`src/rtl/cmp_pkg.sv`:
```
// ---------------------------------------------------------------------------
// cmp_pkg
//   Shared definitions for the sequential branch-condition unit:
//   - branch condition codes (OP_BEQ .. OP_BLT)
//   - FSM state encoding (ST_IDLE, ST_SCAN, ST_DONE)
//   - is_zero_op(): true for ops that compare rs against zero
//     (BGEZ, BGTZ, BLTZ, BLEZ)
// ---------------------------------------------------------------------------
package cmp_pkg;

  localparam logic [2:0] OP_BEQ  = 3'd0;
  localparam logic [2:0] OP_BNE  = 3'd1;
  localparam logic [2:0] OP_BGEZ = 3'd2;
  localparam logic [2:0] OP_BGTZ = 3'd3;
  localparam logic [2:0] OP_BLTZ = 3'd4;
  localparam logic [2:0] OP_BLEZ = 3'd5;
  localparam logic [2:0] OP_BLTU = 3'd6;
  localparam logic [2:0] OP_BLT  = 3'd7;

  typedef enum logic [1:0] {
    ST_IDLE = 2'd0,
    ST_SCAN = 2'd1,
    ST_DONE = 2'd2
  } state_t;

  function automatic logic is_zero_op(input logic [2:0] op);
    return (op >= OP_BGEZ) && (op <= OP_BLEZ);
  endfunction

endpackage

```
`src/rtl/chunk_cmp.sv`:
```
// ---------------------------------------------------------------------------
// chunk_cmp
//   Combinational compare of one CHUNK-bit slice of the operands.
//   Ports:
//     a, b  : CHUNK-bit slices of rs and rt
//     eq    : a == b
//     ltu   : a <  b (unsigned)
// ---------------------------------------------------------------------------
module chunk_cmp #(
  parameter int CHUNK = 8
) (
  input  logic [CHUNK-1:0] a,
  input  logic [CHUNK-1:0] b,
  output logic             eq,
  output logic             ltu
);

  assign eq  = (a == b);
  assign ltu = (a < b);

endmodule

```
`src/rtl/branch_compare_seq.sv`:
```
// ---------------------------------------------------------------------------
// branch_compare_seq
//   Sequential branch-condition unit. Compares rs and rt CHUNK bits per
//   cycle starting from the most significant chunk; the first differing
//   chunk decides the unsigned ordering, the sign bits fix up the signed one.
//
//   Ports:
//     clk, reset   : clock, asynchronous active-high reset
//     start        : request, sampled only in IDLE
//     op           : condition code (see cmp_pkg)
//     rs, rt       : operands (rt replaced by 0 for zero-compare ops)
//     busy         : high while scanning
//     done         : one-cycle pulse when results are updated
//     taken        : branch decision (held)
//     equal_out    : operands equal (held)
//     lt_unsigned  : rs < rt unsigned (held)
//     lt_signed    : rs < rt two's complement (held)
//
//   Build option: CMP_EARLY_EXIT_EN -- when defined the scan stops at the
//   first differing chunk; otherwise it always runs all chunks. Results are
//   the same either way, only latency differs.
// ---------------------------------------------------------------------------
module branch_compare_seq
  import cmp_pkg::*;
#(
  parameter int WIDTH = 32,
  parameter int CHUNK = 8
) (
  input  logic             clk,
  input  logic             reset,
  input  logic             start,
  input  logic [2:0]       op,
  input  logic [WIDTH-1:0] rs,
  input  logic [WIDTH-1:0] rt,
  output logic             busy,
  output logic             done,
  output logic             taken,
  output logic             equal_out,
  output logic             lt_unsigned,
  output logic             lt_signed
);

  localparam int NCHUNK = WIDTH / CHUNK;
  localparam int IDX_W  = (NCHUNK > 1) ? $clog2(NCHUNK) : 1;

  state_t           state, state_nxt;
  logic [IDX_W-1:0] idx;
  logic             decided;
  logic             ltu_rec;
  logic             scan_end;

  logic [WIDTH-1:0] rs_p0, rt_p0;
  logic [2:0]       op_p0;

  logic [CHUNK-1:0] a_chunk, b_chunk;
  logic             c_eq, c_ltu;
  logic             dec_nxt, ltu_nxt, lts_nxt;

  function automatic logic branch_taken(input logic [2:0] code,
                                        input logic       eq,
                                        input logic       ltu,
                                        input logic       lts);
    logic t;
    t = 1'b0;
    unique case (code)
      OP_BEQ:  t = eq;
      OP_BNE:  t = !eq;
      OP_BGEZ: t = !lts;
      OP_BGTZ: t = !lts && !eq;
      OP_BLTZ: t = lts;
      OP_BLEZ: t = lts || eq;
      OP_BLTU: t = ltu;
      OP_BLT:  t = lts;
      default: t = 1'b0;
    endcase
    return t;
  endfunction

  // Single chunk comparator, fed by the chunk selected by idx
  assign a_chunk = rs_p0[int'(idx)*CHUNK +: CHUNK];
  assign b_chunk = rt_p0[int'(idx)*CHUNK +: CHUNK];

  chunk_cmp #(.CHUNK(CHUNK)) u_chunk_cmp (
    .a   (a_chunk),
    .b   (b_chunk),
    .eq  (c_eq),
    .ltu (c_ltu)
  );

  // Fold the current chunk into the decision so the results can be
  // registered on the same edge that leaves SCAN.
  assign dec_nxt = decided || !c_eq;
  assign ltu_nxt = (!decided && !c_eq) ? c_ltu : ltu_rec;
  assign lts_nxt = (rs_p0[WIDTH-1] != rt_p0[WIDTH-1]) ? rs_p0[WIDTH-1] : ltu_nxt;

  always_ff @(posedge clk or posedge reset) begin
    if (reset) state <= ST_IDLE;
    else       state <= state_nxt;
  end

  always_comb begin
    state_nxt = state;
    busy      = 1'b0;
    done      = 1'b0;
    scan_end  = 1'b0;
    unique case (state)
      ST_IDLE: begin
        if (start) state_nxt = ST_SCAN;
      end
      ST_SCAN: begin
        busy = 1'b1;
`ifdef CMP_EARLY_EXIT_EN
        scan_end = !c_eq || (idx == '0);
`else
        scan_end = (idx == '0);
`endif
        if (scan_end) state_nxt = ST_DONE;
      end
      ST_DONE: begin
        done      = 1'b1;
        state_nxt = ST_IDLE;
      end
      default: state_nxt = ST_IDLE;
    endcase
  end

  // Stage p0: operand capture at accept (data only, no reset)
  always_ff @(posedge clk) begin
    if (state == ST_IDLE && start) begin
      rs_p0 <= rs;
      rt_p0 <= is_zero_op(op) ? '0 : rt;
      op_p0 <= op;
    end
  end

  // Scan control and held results
  always_ff @(posedge clk or posedge reset) begin
    if (reset) begin
      idx         <= '0;
      decided     <= 1'b0;
      ltu_rec     <= 1'b0;
      taken       <= 1'b0;
      equal_out   <= 1'b0;
      lt_unsigned <= 1'b0;
      lt_signed   <= 1'b0;
    end else begin
      unique case (state)
        ST_IDLE: begin
          if (start) begin
            idx     <= IDX_W'(NCHUNK - 1);
            decided <= 1'b0;
            ltu_rec <= 1'b0;
          end
        end
        ST_SCAN: begin
          decided <= dec_nxt;
          ltu_rec <= ltu_nxt;
          if (scan_end) begin
            equal_out   <= !dec_nxt;
            lt_unsigned <= ltu_nxt;
            lt_signed   <= lts_nxt;
            taken       <= branch_taken(op_p0, !dec_nxt, ltu_nxt, lts_nxt);
          end else begin
            idx <= idx - IDX_W'(1);
          end
        end
        default: ;
      endcase
    end
  end

endmodule

```
`config.mk`:
```
export PLATFORM = ihp-sg13g2
export DESIGN_NAME = branch_compare_seq
export DESIGN_NICKNAME = d
export VERILOG_FILES = /design/src/rtl/cmp_pkg.sv /design/src/rtl/chunk_cmp.sv /design/src/rtl/branch_compare_seq.sv
export SDC_FILE = /design/constraint.sdc
export NUM_CORES = 1
export LEC_CHECK = 0
export BUFFER_PORTS_ARGS = -buffer_cell sg13g2_buf_2
export CAP_MARGIN = 20
export CORE_UTILIZATION = 60
export DETAILED_ROUTE_END_ITERATION = 10
export PLACE_DENSITY_LB_ADDON = 0.3
export SLEW_MARGIN = 0
export SYNTH_ARGS = -nofsm -noshare
export SYNTH_HDL_FRONTEND = slang
export SYNTH_HIERARCHICAL = 1
export SYNTH_SLANG_ARGS = --single-unit
```
`constraint.sdc`:
```
create_clock -name clk -period 6.4 [get_ports clk]
set_clock_uncertainty 0.2 [all_clocks]
set_input_delay 0.32 -clock clk [delete_from_list [all_inputs] [get_ports clk]]
set_output_delay 0.32 -clock clk [all_outputs]
set_load 0.03 [all_outputs]
```
==> results.md, run 1 <==
* GR Layer Usage Metal2 at 0.317
* Fill cells at 305
* Clock Path Buffers at 2
* Area share of and/or/nand/nor cells after synthesis at 0.0726
* P_leak at 0.182 uW
* Root Driver: buf_4
* Pwr dens at 220 nW/um^2
* Worst-path clk slew at 0.03 ns
* Tcrit/Tclk final at 0.429
* Die Ht at 140 um
* First-pass GRT wire length at 23500 um
* Metal4 Use GR at 0.00285
* CTS tree: built
* Max-fanout violation count at 1
* Setup violators final at 0
* Hold path cells at 4
* Largest family of logic cells by synthesized area: multiplexers
* Failing checks: max-fanout violations
* Initial antenna violation count at 0
* Top post-synthesis cells by area: dfrbpq_1 57%, mux2_1 9.6%, mux4_1 9.2%, a22oi_1 5.6%, inv_1 3.5%
* Port Buffers at 75
* Overall Power at 2030 uW
* CTS Sinks at 77
* Fmax achieved at 364 MHz
* Max cap viols at 0
* Fin Hold WS at 0.0588 ns
* Avg Inst Size Synth at 22.2 um^2
* Metal3 Track Usage GR at 0.144
* Worst-Skew Late Latency at 0.33 ns
* Routed wire per std cell at 28.8 um
* Hold buffers post-CTS at 66
* Count of antenna-violating nets left after detailed routing at 0
* Grt total ovfl at 0
* WL final at 15300 um
* # rows at 27
* XOR/XNOR Fraction of Synth Area at 0.00657
* Post-placement cell count at 444
* TritonCTS Buffers at 17
* Crit Path Class: flip-flop to flip-flop
* Leading area contributor after synthesis: dfrbpq_1
* Yosys warnings at 4
* Initial DRC count at 317
* Layout cell share with drive strength beyond 1 at 0.182
* Post-synthesis mux area share at 0.188
* Worst Max-Slew Pin Slew at 0.322 ns
* Vias per cell at 5.93
* Cell area after synthesis at 6620 um^2
* Hold endpoint: decided$_DFFE_PP0P_
* Post-CTS setup repair buffer count at 0
* Initial core utilization at 0.620
* Routability cong. at 0.522
* Hold crit path type: input port to flip-flop
* Core ar. at 10700 um^2
* Post-route insts no fill at 532
* Yosys reg bits at 77
* Crit path DAT at 2.74 ns
* Drt pass-1 iters at 4
* Hold Path Origin: start
* Reg-to-reg endpoint: taken$_DFFE_PP0P_
* Number of global-route vias before repair at 3242
* Tap cells at 0
* Post-Syn Instances at 298
* NumNets Final at 601
* P&R area growth vs syn at 38.9%
* HPWL Detailed at 9550 um
* Vias at 3154
* Die area at 19600 um^2
* Seq/Total Area, Yosys at 0.570
* Final hold viol count at 0
* Yosys top cell area share at 0.570
* Status: complete, but fails checks
* Final worst path period need at 2.74 ns
* Setup crit start kind: flip-flop
* Reg2Reg Depth at 12
* Gr busiest metal: Metal2
* Reg2reg setup slack at 3.66 ns
* Worst R2R Start: idx[0]$_DFFE_PP0P_
* Worst VDD drop at 2.57 mV
* Largest net degree at the start of global routing at 17
* Die W at 140 um
* Fin Setup TNS at 0 ns
* CP Max Fanout at 6
* ANT cells at 0
* Post-CTS Resized at 0
* Total track usage at 0.110
* # H-tree levels at 4
* IO Pins at 76
* # DRC at 0
* Yosys cell types at 32
* CP Capture Type: flip-flop
* Required @ worst endpoint at 6.40 ns
* Slew Viols, Final at 0
* RSZ-0062 raised after global routing: false
* Max_slew headroom at 0.872
* Compound-Gate Fraction of Synth Area at 0.0864
cell usage after synthesis:
library cell	number
a21o_1	2
a21oi_1	2
a221oi_1	1
a22oi_1	34
and2_1	1
and4_1	2
buf_1	1
buf_2	6
buf_4	2
buf_8	7
dfrbpq_1	77
inv_1	42
inv_8	1
mux2_1	35
mux4_1	16
nand2_1	11
nand2b_1	9
nand2b_2	1
nand3_1	3
nand4_1	3
nor2_1	7
nor2_2	1
nor2b_1	8
nor2b_2	1
nor3_1	2
nor4_1	1
nor4_2	1
o21ai_1	16
or2_1	1
tiehi	1
xnor2_1	1
xor2_1	2
cell families after synthesis:
| family | count (synthesis) |
|---|---|
| DFF | 77 |
| AOI/OAI and AO/OA | 55 |
| xor gates and xnor gates | 3 |
| muxes | 51 |
| and+or+nand+nor | 52 |
| buffers and inverters | 59 |
| other | 1 |
worst max-delay path by stage:
stage	endpoint	start	cells after the start	slack [ns]
finish	taken$_DFFE_PP0P_	idx[0]$_DFFE_PP0P_	12	3.66
global route	taken$_DFFE_PP0P_	idx[0]$_DFFE_PP0P_	12	3.56
CTS	taken$_DFFE_PP0P_	idx[0]$_DFFE_PP0P_	12	3.77
detailed placement	taken$_DFFE_PP0P_	idx[0]$_DFFE_PP0P_	12	3.80
global placement	taken$_DFFE_PP0P_	idx[0]$_DFFE_PP0P_	12	3.93
floorplan	taken$_DFFE_PP0P_	idx[0]$_DFFE_PP0P_	12	4.26
metrics by stage:
step           setup slack (ns)  instance area, um^2   util
6_report                   3.66                 9200  0.861
5_1_grt                    3.56                 9200  0.861
4_1_cts                    3.77                 9170  0.858
3_5_place_dp               3.80                 7680  0.719
3_3_place_gp               3.93                 7680  0.719
2_1_floorplan              4.26                 7100      -
metal layers:
metal	wire length, um	vias up
Metal2	8770	1468
Metal4	838	6
Metal1	-	1530
Metal5	68	-
Metal3	5650	150
sequential cells by signal, summed over array words and instances, names as in the netlist:
name and count:
rs_p0 32, rt_p0 32, op_p0 3, idx 2
state 2, decided 1, equal_out 1, lt_signed 1
lt_unsigned 1, ltu_rec 1, taken 1
cell usage in the layout, fill, tap and decap left out, drive strengths merged, types with 10 or more instances in the layout:
cell | netlist | final
a22oi | 34 | 34
buf | 16 | 113
dfrbpq | 77 | 77
dlygate4sd3 | 0 | 68
inv | 43 | 46
mux2 | 35 | 35
mux4 | 16 | 16
nand2 | 11 | 11
nand2b | 10 | 10
o21ai | 16 | 16
tiehi | 1 | 67
where the power goes:
| part | internal, uW | switching, uW |
|---|---|---|
| Combinational | 356 | 304 |
| Sequential | 949 | 105 |
| Clock | 189 | 123 |
worst max-delay path, cell delays in order (launching register included):
cell      delay (ns)
dfrbpq_1        0.22
buf_1           0.27
buf_1           0.31
mux4_1          0.35
xor2_1          0.14
nor4_2          0.19
and2_1          0.13
and4_1          0.22
nor2_1          0.07
mux2_1          0.19
o21ai_1         0.12
a21o_1          0.12
nand3_1         0.07
cell type report:
| cell class | count | area (um^2) | area share |
|---|---|---|---|
| flip-flops and latches | 77 | 3770 | 0.410 |
| multi-input cells | 161 | 2340 | 0.255 |
| repair buffers | 164 | 1940 | 0.211 |
| tie cells | 67 | 486 | 0.0529 |
| clock buffers | 17 | 392 | 0.0426 |
| inverters | 43 | 247 | 0.0268 |
| clock inverters | 3 | 16.3 | 0.00178 |
No activity file was read; power rests on OpenSTA's default activity.
==> inputs of run 2 (changes only) <==
--- a/config.mk
+++ b/config.mk
@@ -7,7 +7,7 @@
 export LEC_CHECK = 0
 export BUFFER_PORTS_ARGS = -buffer_cell sg13g2_buf_2
 export CAP_MARGIN = 20
-export CORE_UTILIZATION = 60
+export CORE_UTILIZATION = 55
 export DETAILED_ROUTE_END_ITERATION = 10
 export PLACE_DENSITY_LB_ADDON = 0.3
 export SLEW_MARGIN = 0
==> constraint.sdc (replaced) <==
create_clock -name clk -period 2.7 [get_ports clk]
set_clock_uncertainty 0.2 [all_clocks]
set_input_delay 0.135 -clock clk [delete_from_list [all_inputs] [get_ports clk]]
set_output_delay 0.135 -clock clk [all_outputs]
set_load 0.03 [all_outputs]
==> results.md, run 2 (synthesized netlist as in run 1, its figures left out) <==
* CTS Sinks at 77
* Crit path DAT at 2.41 ns
* Grt total ovfl at 0
* Count of antenna-violating nets left after detailed routing at 0
* Max_slew headroom at 0.833
* Vias per cell at 5.70
* Number of global-route vias before repair at 3114
* Die area at 21000 um^2
* CP max-delay cell: dfrbpq_1
* Routability cong. at 0.516
* Worst VDD drop at 7.64 mV
* # H-tree levels at 4
* Setup violators final at 0
* First-pass GRT wire length at 21600 um
* Tcrit/Tclk final at 0.887
* WL final at 14000 um
* Critical path's largest stage delay at 0.38 ns
* Clock Path Buffers at 2
* Hold crit path type: flip-flop to flip-flop
* CP Max Fanout at 8
* Initial antenna violation count at 0
* RSZ-0062 raised after global routing: false
* ANT cells at 0
* Die W at 145 um
* Pre-CTS setup slack at 0.352 ns
* Drt pass-1 iters at 5
* TritonCTS Buffers at 17
* Fmax achieved at 417 MHz
* Post-CTS Resized at 0
* Metal2 wire length at 7940 um
* Max-fanout violation count at 1
* Largest net degree at the start of global routing at 17
* Setup ws final at 0.304 ns
* Most frequent cells in the layout: 77 x dfrbpq_1, 77 x buf_2, 69 x dlygate4sd3_1
* Failing checks: max-fanout violations
* Root Driver: buf_4
* # rows at 28
* Core ar. at 11600 um^2
* Tap cells at 0
* Post-CTS setup repair buffer count at 0
* Status: complete, but fails checks
* Slew Viols, Final at 0
* Final hold viol count at 0
* Required @ worst endpoint at 2.71 ns
* Setup crit start kind: flip-flop
* Routed wire per std cell at 26.3 um
* Initial core utilization at 0.572
* Layout Utilization at 0.796
* HPWL Detailed at 9460 um
* Metal3 WL at 5450 um
* Worst Max-Slew Pin Slew at 0.418 ns
* # DRC at 0
* NumNets Final at 602
* WL Metal4 at 655 um
* P_leak at 0.235 uW
* Fill cells at 400
* IO Pins at 76
* Die Ht at 145 um
* Pwr dens at 517 nW/um^2
* Vias at 3036
* P&R area growth vs syn at 39.2%
* Crit Path Class: flip-flop to flip-flop
* Initial DRC count at 160
* Port Buffers at 75
* Worst-path clk slew at 0.03 ns
* Worst-Skew Late Latency at 0.34 ns
* CP Capture Type: flip-flop
* Final worst path period need at 2.40 ns
* Regs by FF count: rs_p0 x32, rt_p0 x32, op_p0 x3
* Max cap viols at 0
* Layout cell share with drive strength beyond 1 at 0.186
* Fin Setup TNS at 0 ns
* CTS tree: built
* Cells along the critical path: buf_2, mux4_1, inv_1, o21ai_1, nor3_1, and4_1, and4_1, nor2_1, mux2_1, o21ai_1, a21o_1, nand3_1
* Total track usage at 0.0931
==> run 2: worst max-delay path: cells and delay by family, from the launching register on <==
| family | cells | cell delay [ns] |
|---|---|---|
| mux | 2 | 0.45 |
| buf+inv | 2 | 0.30 |
| flops | 1 | 0.38 |
| compound gates | 3 | 0.34 |
| simple gates | 5 | 0.61 |
==> run 2: power by group <==
| group | internal [uW] | switching, uW |
|---|---|---|
| sequential | 2250 | 266 |
| clock | 450 | 298 |
| combinational | 846 | 658 |
==> run 2: stage by stage <==
stage	std cells	hold slack (ns)	power, uW	cell area, um^2
after floorplan	364	0.0306	3620	7100
after global placement	444	0.0766	3850	7680
after detailed placement	444	0.0849	3910	7680
after CTS	533	0.0951	4720	9220
after global routing	533	0.113	4990	9220
final	533	0.0909	4770	9220
==> run 2: repair_timing <==
item                                    4_1_cts  5_1_grt
endpoints found under the setup margin        0        0
hold buffers                                 69        0
hold endpoints to repair                     72        0
==> run 2: path summary, 6_finish.rpt <==
path                                             from               endpoint  slack (ns)  cells past startpoint
worst max-delay path               idx[0]$_DFFE_PP0P_      taken$_DFFE_PP0P_        0.30                     12
worst min-delay path            lt_signed$_DFFE_PP0P_  lt_signed$_DFFE_PP0P_        0.09                      2
worst max register to register     idx[0]$_DFFE_PP0P_      taken$_DFFE_PP0P_        0.30                     12
worst min register to register  lt_signed$_DFFE_PP0P_  lt_signed$_DFFE_PP0P_        0.09                      2
max in group asynchronous                       reset   state[0]$_DFFE_PP0P_        1.75                      4
min in group asynchronous                       reset  lt_signed$_DFFE_PP0P_        0.25                      3
==> run 2: area by class of cell <==
type,instances,area (um^2),area share
repair buffers,165,1960,0.213
multi-input cells,161,2340,0.254
clock buffers,17,392,0.0425
flip-flops and latches,77,3770,0.409
tie cells,67,486,0.0527
clock inverters,3,16.3,0.00177
inverters,43,247,0.0268
==> run 2: layer usage <==
metal	global-route usage	up-vias	share of wire
Metal5	0	-	0
Metal4	0.00305	0	0.047
Metal3	0.131	130	0.39
Metal2	0.255	1373	0.57
Metal1	-	1533	-
==> inputs of run 3 (changes only) <==
--- a/config.mk
+++ b/config.mk
@@ -5,9 +5,10 @@
 export SDC_FILE = /design/constraint.sdc
 export NUM_CORES = 1
 export LEC_CHECK = 0
-export BUFFER_PORTS_ARGS = -buffer_cell sg13g2_buf_2
+export ABC_AREA = 1
+export BUFFER_PORTS_ARGS = -buffer_cell sg13g2_buf_1
 export CAP_MARGIN = 20
-export CORE_UTILIZATION = 55
+export CORE_UTILIZATION = 56
 export DETAILED_ROUTE_END_ITERATION = 10
 export PLACE_DENSITY_LB_ADDON = 0.3
 export SLEW_MARGIN = 0
==> results.md, run 3 <==
* CP Capture Type: flip-flop
* Required @ worst endpoint at 2.72 ns
* Final instance area at 9720 um^2
* Initial DRC count at 278
* Hold crit path type: flip-flop to flip-flop
* Pre-CTS setup slack at 0.383 ns
* Initial core utilization at 0.579
* Max-fanout violation count at 1
* Tap cells at 0
* Post-route insts no fill at 680
* # H-tree levels at 4
* CP Max Fanout at 8
* RSZ-0062 raised after global routing: false
* Yosys top cell area share at 0.527
* Number of global-route vias before repair at 3718
* Top post-synthesis cells by area: dfrbpq_1 53%, mux2_1 7.9%, nand2_1 5.7%, o21ai_1 5.4%, a21oi_1 5.1%
* Core ar. at 12400 um^2
* First-pass GRT wire length at 23800 um
* Post-Syn Instances at 436
* Yosys reg bits at 77
* Fmax achieved at 428 MHz
* Reg2reg setup slack at 0.36 ns
* # rows at 29
* Vias at 3591
* Total track usage at 0.0960
* Root Driver: buf_4
* Worst-Skew Late Latency at 0.33 ns
* Count of antenna-violating nets left after detailed routing at 0
* Most frequent cells in the layout: 111 x buf_1, 77 x dfrbpq_1, 72 x dlygate4sd3_1
* Seq/Total Area, Yosys at 0.527
* Post-DP Area at 8140 um^2
* Hold endpoint: lt_unsigned$_DFFE_PP0P_
* Hold path cells at 2
* Avg Inst Size Synth at 16.4 um^2
* Vias per cell at 5.28
* Drt pass-1 iters at 4
* Cell area after synthesis at 7160 um^2
* Leading area contributor after synthesis: dfrbpq_1
* Failing checks: max-fanout violations
* Reg2Reg Depth at 21
* Cells along the critical path: inv_1, buf_1, buf_1, nand2_1, a22oi_1, inv_4, nand2_2, inv_2, nor2_2, nand2_2, nor2_2, inv_1, nor3_2, inv_1, nor2_1, inv_1, o21ai_1, nor2_1, nand2_1, nor2b_2, nor2b_1
* Reg-to-reg endpoint: taken$_DFFE_PP0P_
* Cell with the most instances after synthesis: dfrbpq_1
* Crit Path Class: flip-flop to flip-flop
* Worst Max-Slew Pin Slew at 0.243 ns
* Worst Setup SP: idx[0]$_DFFE_PP0P_
* Worst VDD drop at 8.04 mV
* Setup ws final at 0.361 ns
* Setup violators final at 0
* Top_reg_cell synth: dfrbpq_1
* Critical path's largest stage delay at 0.24 ns
* NumNets Final at 749
* CTS Sinks at 77
* TritonCTS Buffers at 17
* P&R area growth vs syn at 35.8%
* Worst-path clk slew at 0.03 ns
* Max cap viols at 0
* Clock Path Buffers at 2
* Post-placement cell count at 588
* Grt total ovfl at 0
* ANT cells at 0
* Die W at 148 um
* Layout cell share with drive strength beyond 1 at 0.0574
* # DRC at 0
* IO Pins at 76
* Slew Viols, Final at 0
* Critical Path Most Common Cell: inv_1
* Final hold viol count at 0
* Hold Path Origin: lt_unsigned$_DFFE_PP0P_
* Most common cell after layout, fill and taps aside: buf_1
* CTS tree: built
* Final worst path period need at 2.34 ns
* Initial antenna violation count at 0
* Die Ht at 148 um
* Tcrit/Tclk final at 0.866
* Regs by FF count: rs_p0 x32, rt_p0 x32, op_p0 x3
* Crit path DAT at 2.36 ns
* Setup crit start kind: flip-flop
* Routed wire per std cell at 21.6 um
* CP max-delay cell: dfrbpq_1
* Status: complete, but fails checks
* Die area at 21900 um^2
* Post-CTS Resized at 0
* Fin Setup TNS at 0 ns
* P_leak at 0.238 uW
* Pwr dens at 501 nW/um^2
* Max_slew headroom at 0.903
* Routability cong. at 0.514
* Port Buffers at 75
* Worst R2R Start: idx[0]$_DFFE_PP0P_
* Largest net degree at the start of global routing at 17
* Yosys warnings at 4
* HPWL Detailed at 10700 um
* WL final at 14700 um
* Yosys cell types at 28
* Top cells by count, synth: 77 x dfrbpq_1, 56 x nand2_1, 54 x inv_1, 43 x o21ai_1, 40 x a21oi_1
[run 3: changes by cell type after synthesis, moves of 5 or more]
cell | previous run | this run
nand2_1 | 11 | 56
a21oi_1 | 2 | 40
o21ai_1 | 16 | 43
buf_1 | 1 | 6
nand3_1 | 3 | 35
nand2_2 | 0 | 6
a22oi_1 | 34 | 16
inv_1 | 42 | 54
mux4_1 | 16 | 0
nor2_1 | 7 | 19
nand2b_1 | 9 | 3
[run 3: critical path, delay by kind of cell (launching register included)]
family,cells,cell delay [ns]
AO/OA/AOI/OAI,2,0.24
buffers and inverters,8,0.77
flip-flops,1,0.24
AND/OR/NAND/NOR,11,0.76
[run 3: layer usage]
layer   share of wire  track usage  wire length (um)
Metal2           0.56        0.264              8220
Metal3           0.40        0.135              5850
Metal4          0.043            0               636
Metal5              0            0                 0
[run 3: cell type report]
type                    count  area [um^2]
inverters                  60          348
fillers                   508         2640
multi-input cells         273         2730
tie cells                  67          486
clock buffers              17          392
flip-flops and latches     77         3770
repair buffers            183         1980
clock inverters             3         16.3
[run 3: worst max path at each step]
stage | end | depth (start not counted)
2_1_floorplan | taken$_DFFE_PP0P_ | 21
4_1_cts | taken$_DFFE_PP0P_ | 21
3_5_place_dp | taken$_DFFE_PP0P_ | 21
5_1_grt | taken$_DFFE_PP0P_ | 19
3_3_place_gp | taken$_DFFE_PP0P_ | 21
6_report | taken$_DFFE_PP0P_ | 21
[run 3: cells by family after synthesis]
family / count (synthesis) / synth area share
other: 1 / 0.00101
DFF: 77 / 0.527
AOI/OAI and AO/OA: 101 / 0.133
and+or+nand+nor: 138 / 0.163
xor gates and xnor gates: 3 / 0.00608
muxes: 31 / 0.0786
buffers and inverters: 85 / 0.0915
[run 3: repair_timing]
item | 4_1_cts | 5_1_grt
setup endpoints to repair | 0 | 0
endpoints found under the hold margin | 73 | 0
setup buffers | 0 | 0
hold buffers | 72 | 0
[run 3: power breakdown]
group / switching (uW) / internal, uW / total [uW]
combinational: 934 / 729 / 1660
sequential: 212 / 2260 / 2470
clock: 286 / 449 / 735
[run 3: stage by stage]
step	power, uW	util	hold slack (ns)
global route	5180	0.786	0.106
floorplan	3700	-	0.0344
detailed placement	4060	0.658	0.0894
finish	4870	0.786	0.0939
global placement	3990	0.658	0.0777
CTS	4880	0.786	0.0991
